===== config.mk =====
export PLATFORM = asap7
export DESIGN_NAME = ras_spec_stack
export DESIGN_NICKNAME = d
export VERILOG_FILES = /design/src/rtl/ras_spec_stack.sv
export SDC_FILE = /design/constraint.sdc
export NUM_CORES = 2
export LEC_CHECK = 0
export ABC_AREA = 0
export BUFFER_PORTS_ARGS = -buffer_cell BUFx2_ASAP7_75t_R
export CAP_MARGIN = 15
export CORE_MARGIN = 1.2
export CORE_UTILIZATION = 45
export CORNER = BC
export DETAILED_ROUTE_END_ITERATION = 6
export GPL_TIMING_DRIVEN = 0
export PLACE_DENSITY = 0.7
export REMOVE_ABC_BUFFERS = 1
export SYNTH_ARGS = -nofsm -noshare
export SYNTH_HDL_FRONTEND = slang
export SYNTH_SLANG_ARGS = --single-unit
export TNS_END_PERCENT = 20

===== constraint.sdc =====
# times in ps, capacitances in fF
create_clock -name clk -period 739 [get_ports clk]
set_clock_uncertainty 5 [all_clocks]
set_input_delay 73.9 -clock clk [delete_from_list [all_inputs] [get_ports clk]]
set_output_delay 73.9 -clock clk [all_outputs]
set_load 1 [all_outputs]

===== src/rtl/ras_spec_stack.sv =====
// Speculative return-address stack with a committed shadow copy and an in-order queue
// of pending actions, so a squash can roll the speculative stack back to committed state.
module ras_spec_stack #(
    parameter int DEPTH      = 16,
    parameter int WIDTH      = 32,
    parameter int PEND_DEPTH = 8,
    parameter bit OVF_WRAP   = 1'b1
) (
    input  logic                            clk,
    input  logic                            reset,
    input  logic                            trigger,
    input  logic                            push_i,
    input  logic                            pop_i,
    input  logic [WIDTH-1:0]                data_i,
    output logic                            ready_o,
    input  logic                            commit,
    input  logic                            squash,
    output logic [WIDTH-1:0]                top_o,
    output logic                            valid_o,
    output logic [$clog2(DEPTH+1)-1:0]      spec_count_o,
    output logic [$clog2(DEPTH+1)-1:0]      cmt_count_o,
    output logic [$clog2(PEND_DEPTH+1)-1:0] pend_count_o,
    output logic                            overflow_o,
    output logic                            underflow_o
);
    localparam int PW  = $clog2(DEPTH);
    localparam int CW  = $clog2(DEPTH+1);
    localparam int QW  = $clog2(PEND_DEPTH);
    localparam int PCW = $clog2(PEND_DEPTH+1);

    typedef enum logic [1:0] {OP_NOP, OP_PUSH, OP_POP, OP_REPL} op_t;

    logic [WIDTH-1:0] spec_arr [DEPTH];
    logic [WIDTH-1:0] cmt_arr  [DEPTH];
    logic [PW-1:0]    spec_ptr, cmt_ptr;
    logic [CW-1:0]    spec_cnt, cmt_cnt;

    op_t              q_op   [PEND_DEPTH];
    logic [WIDTH-1:0] q_data [PEND_DEPTH];
    logic [QW-1:0]    q_wr, q_rd;
    logic [PCW-1:0]   pend_cnt;
    logic             ovf_q, unf_q;

    logic             accept, do_commit;
    op_t              new_op, spec_op, cmt_op;
    logic             ovf_n, unf_n;
    logic [PW-1:0]    spec_ptr_n, cmt_ptr_n;
    logic [CW-1:0]    spec_cnt_n, cmt_cnt_n;
    logic             spec_we, cmt_we;
    logic [WIDTH-1:0] cmt_data;

    assign ready_o   = (pend_cnt != PCW'(PEND_DEPTH));
    assign accept    = trigger && ready_o && !squash;
    assign do_commit = commit && (pend_cnt != '0);

    // Classify the incoming action against the current speculative occupancy.
    always_comb begin
        new_op = OP_NOP;
        ovf_n  = 1'b0;
        unf_n  = 1'b0;
        if (pop_i && !push_i) begin
            if (spec_cnt != '0) new_op = OP_POP;
            else                unf_n  = 1'b1;
        end else if (push_i && pop_i && spec_cnt != '0) begin
            new_op = OP_REPL;
        end else if (push_i) begin
            if (spec_cnt != CW'(DEPTH)) begin
                new_op = OP_PUSH;
            end else begin
                ovf_n  = 1'b1;
                new_op = OVF_WRAP ? OP_PUSH : OP_NOP;
            end
        end
    end

    assign spec_op  = accept ? new_op : OP_NOP;
    assign cmt_op   = do_commit ? q_op[q_rd] : OP_NOP;
    assign cmt_data = q_data[q_rd];

    // Both stacks share one update rule; the write address is always the new top.
    always_comb begin
        spec_ptr_n = spec_ptr;
        spec_cnt_n = spec_cnt;
        case (spec_op)
            OP_PUSH: begin
                spec_ptr_n = spec_ptr + PW'(1);
                spec_cnt_n = (spec_cnt == CW'(DEPTH)) ? spec_cnt : spec_cnt + CW'(1);
            end
            OP_POP: begin
                spec_ptr_n = spec_ptr - PW'(1);
                spec_cnt_n = (spec_cnt == '0) ? spec_cnt : spec_cnt - CW'(1);
            end
            default: ;
        endcase
    end

    always_comb begin
        cmt_ptr_n = cmt_ptr;
        cmt_cnt_n = cmt_cnt;
        case (cmt_op)
            OP_PUSH: begin
                cmt_ptr_n = cmt_ptr + PW'(1);
                cmt_cnt_n = (cmt_cnt == CW'(DEPTH)) ? cmt_cnt : cmt_cnt + CW'(1);
            end
            OP_POP: begin
                cmt_ptr_n = cmt_ptr - PW'(1);
                cmt_cnt_n = (cmt_cnt == '0) ? cmt_cnt : cmt_cnt - CW'(1);
            end
            default: ;
        endcase
    end

    assign spec_we = (spec_op == OP_PUSH) || (spec_op == OP_REPL);
    assign cmt_we  = (cmt_op == OP_PUSH) || (cmt_op == OP_REPL);

    always_ff @(posedge clk) begin
        if (reset) begin
            spec_ptr <= '0;
            spec_cnt <= '0;
            cmt_ptr  <= '0;
            cmt_cnt  <= '0;
            q_wr     <= '0;
            q_rd     <= '0;
            pend_cnt <= '0;
            ovf_q    <= 1'b0;
            unf_q    <= 1'b0;
        end else begin
            cmt_ptr <= cmt_ptr_n;
            cmt_cnt <= cmt_cnt_n;
            ovf_q   <= accept && ovf_n;
            unf_q   <= accept && unf_n;
            if (squash) begin
                spec_ptr <= cmt_ptr_n;
                spec_cnt <= cmt_cnt_n;
                q_wr     <= '0;
                q_rd     <= '0;
                pend_cnt <= '0;
            end else begin
                spec_ptr <= spec_ptr_n;
                spec_cnt <= spec_cnt_n;
                if (accept)    q_wr <= q_wr + QW'(1);
                if (do_commit) q_rd <= q_rd + QW'(1);
                pend_cnt <= pend_cnt + PCW'(accept) - PCW'(do_commit);
            end
        end
    end

    // Storage arrays need no reset; a squash rebuilds spec from the post-commit image.
    always_ff @(posedge clk) begin
        if (!reset) begin
            if (cmt_we) cmt_arr[cmt_ptr_n] <= cmt_data;
            if (squash) begin
                spec_arr <= cmt_arr;
                if (cmt_we) spec_arr[cmt_ptr_n] <= cmt_data;
            end else if (spec_we) begin
                spec_arr[spec_ptr_n] <= data_i;
            end
            if (accept) begin
                q_op[q_wr]   <= new_op;
                q_data[q_wr] <= data_i;
            end
        end
    end

    assign valid_o      = (spec_cnt != '0);
    assign top_o        = valid_o ? spec_arr[spec_ptr] : '0;
    assign spec_count_o = spec_cnt;
    assign cmt_count_o  = cmt_cnt;
    assign pend_count_o = pend_cnt;
    assign overflow_o   = ovf_q;
    assign underflow_o  = unf_q;
endmodule


==> Yosys cells after proc, flatten, opt, wreduce, memory -nomap -nowiden <==
Memories as Yosys holds them, arrays and structs flattened. A register that Yosys moved wholly into a read port is not among the register bits.
Index checks and enable logic that the tools add are counted.
{ "totals": {"ff_bits": 1054, "mem_bits_rw": 272, "in_bits": 39, "output_inout_bits": 50, "word_cells": 141, "n_memories": 2} }
{ "memory_table": {"columns": ["name", "words", "word_bits", "read_ports", "rd_ports_with_merged_regs", "write_ports", "line_no", "rtl"], "rows": [
  ["q_data", 8, 32, 1, 1, 1, "39", "logic [WIDTH-1:0] q_data [PEND_DEPTH];"],
  ["q_op", 8, 2, 1, 1, 1, "38", "op_t q_op [PEND_DEPTH];"]
]} }
{ "op_classes": {"n_addsub": 12, "n_lt_le_gt_ge": 5, "eq_ne": 12, "mux": 42, "bitwise": 4, "reduce_logical": 23} }
{ "op_table": {"columns": ["op", "count"], "rows": [
  ["$mux W512", 3],
  ["$bwmux W512", 2],
  ["$demux W32 S4", 2],
  ["$mux W32", 5],
  ["$bmux W32 S4", 1],
  ["$mux W5", 5],
  ["$pmux W5 S2", 2],
  ["$pmux W4 S2", 2],
  ["$ge A5 B5 Y1 const B", 3],
  ["$not A4 Y5", 3],
  ["$mux W3", 4],
  ["$add A5 B1 Y5 const B", 2],
  ["$eq A5 B5 Y1 const B", 2],
  ["$logic_and A1 B1 Y1", 10],
  ["$logic_not A5 Y1", 2],
  ["$lt A5 B1 Y1 const B", 2],
  ["$mux W1", 10],
  ["$mux W2", 5],
  ["$sub A5 B1 Y5 const B", 2],
  ["$add A4 B1 Y4 const B", 2],
  ["$eq A2 B2 Y1 const B", 4],
  ["$sub A4 B1 Y4 const B", 2],
  ["$add A3 B1 Y3 const B", 2],
  ["$ne A3 B3 Y1 const B", 2],
  ["other kinds (16)", 19]
]} }

==> Depth between registers and ports, before layout <==
{ "logic_depth": {"ltp_word": 15, "mapped_depth": 16, "depth_no_buf": 13} }

==> Worst setup path before layout <==
No wires, ideal clock.
{ "synth_timing": {"path_kind": "input -> register", "startpoint": "input commit", "endpoint": "register spec_arr[259] (netlist bit)", "setup_ps": 10.1, "arrival_time_ps": 404.5, "required_ps": 723.9, "slack_ps": 319.4, "path_stages": 13, "path_buffers": 2, "cell_sequence": "INVx1 AO21x1 BUFx6f AOI221x1 AND2x4 AND2x2 FAx1 OR3x1 AO21x1 OR4x2 BUFx6f AO221x1 OA211x2"} }
{ "synth_between": {"elab_chain_len": 12, "word_cells_on_any_way": 16, "classes_between": "order compare (2); eq/ne (3); mux (7); bitwise (1); reduce/logical (3)"} }
{ "synth_rtl": {"columns": ["item", "line_no", "rtl"], "rows": [
  ["start, declared", "16", "input logic commit,"],
  ["$logic_and A1 B1 Y1 *", "54", "assign do_commit = commit && (pend_cnt != '0);"],
  ["$mux W2 *", "77", "assign cmt_op = do_commit ? q_op[q_rd] : OP_NOP;"],
  ["$eq A2 B2 Y1 / $eq A2 B1 Y1 (equally long branches)", "100, 114", null],
  ["$pmux W4 S2", "100", "case (cmt_op)"],
  ["$not A4 Y5 (implied by the code)", "154", "if (cmt_we) spec_arr[cmt_ptr_n] <= cmt_data;"],
  ["$ge A5 B5 Y1 (implied by the code) / $lt A5 B1 Y1 (equally long branches)", "154", null],
  ["$logic_and A1 B1 Y1 (implied by the code)", "154", null],
  ["$mux W32 (implied by the code)", "154", null],
  ["$demux W32 S4", "154", null],
  ["$bwmux W512", "154", null],
  ["$mux W512 *", null, null],
  ["$mux W512 *", "152", "if (squash) begin"],
  ["end signal, assigned", "153", "spec_arr <= cmt_arr;"],
  ["end signal, assigned by index", "154", null],
  ["end signal, assigned by index", "156", "spec_arr[spec_ptr_n] <= data_i;"],
  ["end, declared", "33", "logic [WIDTH-1:0] spec_arr [DEPTH];"]
]} }
Every way passes the cells marked *; elsewhere a longest branch is shown, timed or not.
A chain may end at the register's enable or synchronous reset.

==> Worst setup path after layout <==
{ "layout_timing": {"startpoint": "input reset", "endpoint": "register spec_arr[10] (netlist bit)"} }
{ "layout_between": {"elab_chain_len": 2} }
{ "layout_rtl": {"columns": ["item", "line_no", "rtl"], "rows": [
  ["start, declared", "10", "input logic reset,"],
  ["$not A1 Y1 (no source line)", null, null],
  ["$reduce_and A2 Y1 (no source line)", null, null]
]} }
Every way passes these cells.

==> run metrics <==
vias=a little over 80,000; DP HPWL=roughly 17 mm; fin area=0.001075 sq mm; WL/cell=3.668 microns; ys flop type=DFFHQNx1; clk slew on worst S/H paths=18 ps; Critical Path, Cell by Cell=BUFx8 -> BUFx16f -> INVx3 -> BUFx16f -> BUFx16f -> NAND2x2 -> BUFx16f -> BUFx16f -> BUFx16f -> OA21x2 -> BUFx16f -> BUFx16f -> AO21x1 -> OA211x2; Remaining DRCs=0; Iter 0 DRT Violations=3,065; outcome=finished with violations; most common cell after layout, fill and taps aside=DFFHQNx1; slew margin rel.=-2.041%; routing usage on M3=27.32%; Storage cell area=387.7 sq um; Startpoint Class=primary input; max-cap violations=0; Critical Path Max Stage Delay=83 ps; Distinct cells, synth=43; # Post-CTS Setup Buffers=0; Routed Antenna Nets=0; critical path buffer and inverter count=10; M4 usage in global routing=3.681%; Synth Cell Area=0.001038 sq mm; Max Slew Vio Count=15; HP Start=pop_i; Post-Route WL=29.32 mm; Die Wd=around 50 microns; Hold Vio Cnt, Final=0; period utilisation layout=103.5%; gr busiest metal=M2; Multi-input gate area=between 500 and 600 sq um; final worst slack=-25.67 ps; sequential area share after synthesis=37.32%; RSZ-0062 raised after global routing=no; Post-DP Area=0.001036 sq mm; pin slew with the least headroom to its limit=326.5 ps; PwrDens=7467 mW/mm^2; Worst Path Arrival=829 ps; Die Area=between 0.002 and 0.003 sq mm; pre-CTS WS=-56.18 ps; GR Util M2=30.15%; Tmin final=roughly 760 ps; critical path class=in -> reg; most frequent cells in the layout=DFFHQNx1, AO21x1, AO221x1; Final nets=around 7,500; Skew-Pair Late Insertion Delay=between 70 and 80 ps; YS warnings=1; Setup crit end kind=flip-flop; Final setup viols=62; vias in the first global route=68,057; largest net degree at the start of global routing=131; clock tree root buffer cell=BUFx16f; vias per cell=10.07; Chip Height=50.44 microns; slowest CP cell=INVx3; Worst Hold Class=in -> reg; worst-path fanout max=109; drt first pass iters=5; CTS Sinks=1,329; Pleak=0.6782 uW; Core Region=between 0.002 and 0.0025 sq mm; CTS Buf Count=69; failing checks=slew limit, setup timing; H-tree Lvls=3; routability-driven placement congestion ratio=0.5531; Crit path top cell by count=BUFx16f; Initial Util=between 40% and 50%; n_diodes=0; asr flop ratio synth=0%; Fillers=10,611; Gate Count Post-Synth=8,097; Crit path max-delay family=buffers and inverters; CTS tree=built; Buffers on Ports=88; Area Growth Syn to Fin=3.554%; gr usage total=13.12%; clock buffer depth=3; fraction of layout cells with a size suffix above 1=29.52%; first-pass GRT wire length=41.71 mm; total gr overflow=0; Avg Inst Size Synth=~0.13 sq um; crit path launch=reset; synthesized flop and latch total=1,329; # rows=between 150 and 200; VDD IR max=just over 3 mV; critical path required time=803 ps; achievable frequency=1.308 GHz; overall power=8029 uW; I/O pin total=89
-- layer usage --
metal | part of all wire, % | routed length (microns)
M2 | 32 | 9405
M5 | 3.1 | 901
M3 | 48 | 14160
M6 | 0.027 | 8
M4 | 17 | 4840
M7 | 0.020 | 6
-- layout make-up --
type	count	share of cell area (%)
inverters	638	2.614
well taps	443	1.201
multi-input cells	5216	51.59
clock buffers	111	3.381
repair buffers	248	5.097
flip-flops and latches	1329	36.05
clock inverters	8	0.06373
-- worst paths after layout --
check | to | slack, ps | cells after the start
min reg2reg | flip-flop | 41 | 2
min | underflow_o$_SDFF_PP0_ | 24 | 4
max | spec_arr[10]$_DFFE_PP_ | -26 | 14
max reg2reg | spec_arr[342]$_DFFE_PP_ | 30 | 15
-- power breakdown --
group / leakage (uW) / internal, uW / switching (uW) / total (uW)
clock: 0.0373 / 1450 / 1000 / 2450
sequential: 0.189 / 3380 / 238 / 3620
combinational: 0.452 / 1100 / 855 / 1950
total: 0.678 / 5930 / 2090 / 8030
-- worst min-delay path: cells and delay by family --
| family | cells | cell delay [ps] |
|---|---|---|
| buf+inv | 3 | 36 |
| simple gates | 1 | 10 |
-- per-stage QoR --
stage          utilization (%)   TNS, ps  cells  hold slack (ps)
4_1_cts                  46.85         0   7988            5.877
3_5_place_dp             45.23    -10194   7866            41.33
2_1_floorplan                -  -2330090   7183            39.57
6_report                 46.92    -614.1   7993            23.52
3_3_place_gp             43.15  -7879340   7714            41.19
5_1_grt                  46.92         0   7993            18.11
-- Yosys cell counts, types with 3 or more instances --
cell type	count	area share (%)
XOR2x2	3	0.046
NAND2x1	637	5.4
OA211x2	710	8.0
BUFx6f	11	0.15
BUFx4f	7	0.079
DFFHQNx1	1329	37
AO211x2	9	0.20
FAx1	5	0.098
AND3x1	26	0.22
NOR2x1	305	2.6
AND2x2	380	3.2
AOI211x1	34	0.57
BUFx3	69	0.58
AND4x1	10	0.098
BUFx2	827	5.8
XNOR2x2	14	0.22
AO21x1	1238	10
INVx1	636	2.7
AO22x1	5	0.063
OAI21x1	36	0.40
OA21x2	603	5.9
OR3x1	56	0.47
OR4x1	10	0.098
AO221x1	999	14
OR2x2	100	0.84
AO32x1	3	0.034
AOI21x1	7	0.079
AOI221x1	3	0.059
OR4x2	3	0.034
AOI22x1	3	0.042
-- kinds of logic (layout without fill, tap and decap cells) --
group | Yosys count | in the layout | synth area share (%)
buf+inv | 1552 | 1005 | 9.314
xor+xnor | 17 | 17 | 0.2626
flops | 1329 | 1329 | 37.32
compound gates | 3654 | 3654 | 39.87
fa+ha+maj | 5 | 5 | 0.09829
simple gates | 1540 | 1540 | 13.13
-- state kept, by name, indices dropped and copies added (netlist names), named ones only --
register      flops
cmt_arr         512
spec_arr        512
q_data          256
q_op             16
cmt_count_o       5
spec_count_o      5
cmt_ptr           4
pend_count_o      4
spec_ptr          4
q_rd              3
q_wr              3
overflow_o        1
underflow_o       1
-- what timing repair did --
item	4_1_cts	5_1_grt
endpoints found under the hold margin	3	0
cloned	0	0
setup endpoints to repair	780	39
gates resized for setup	1	1
hold buffers	3	0
Note: power is estimated with default switching activity, not from simulation.
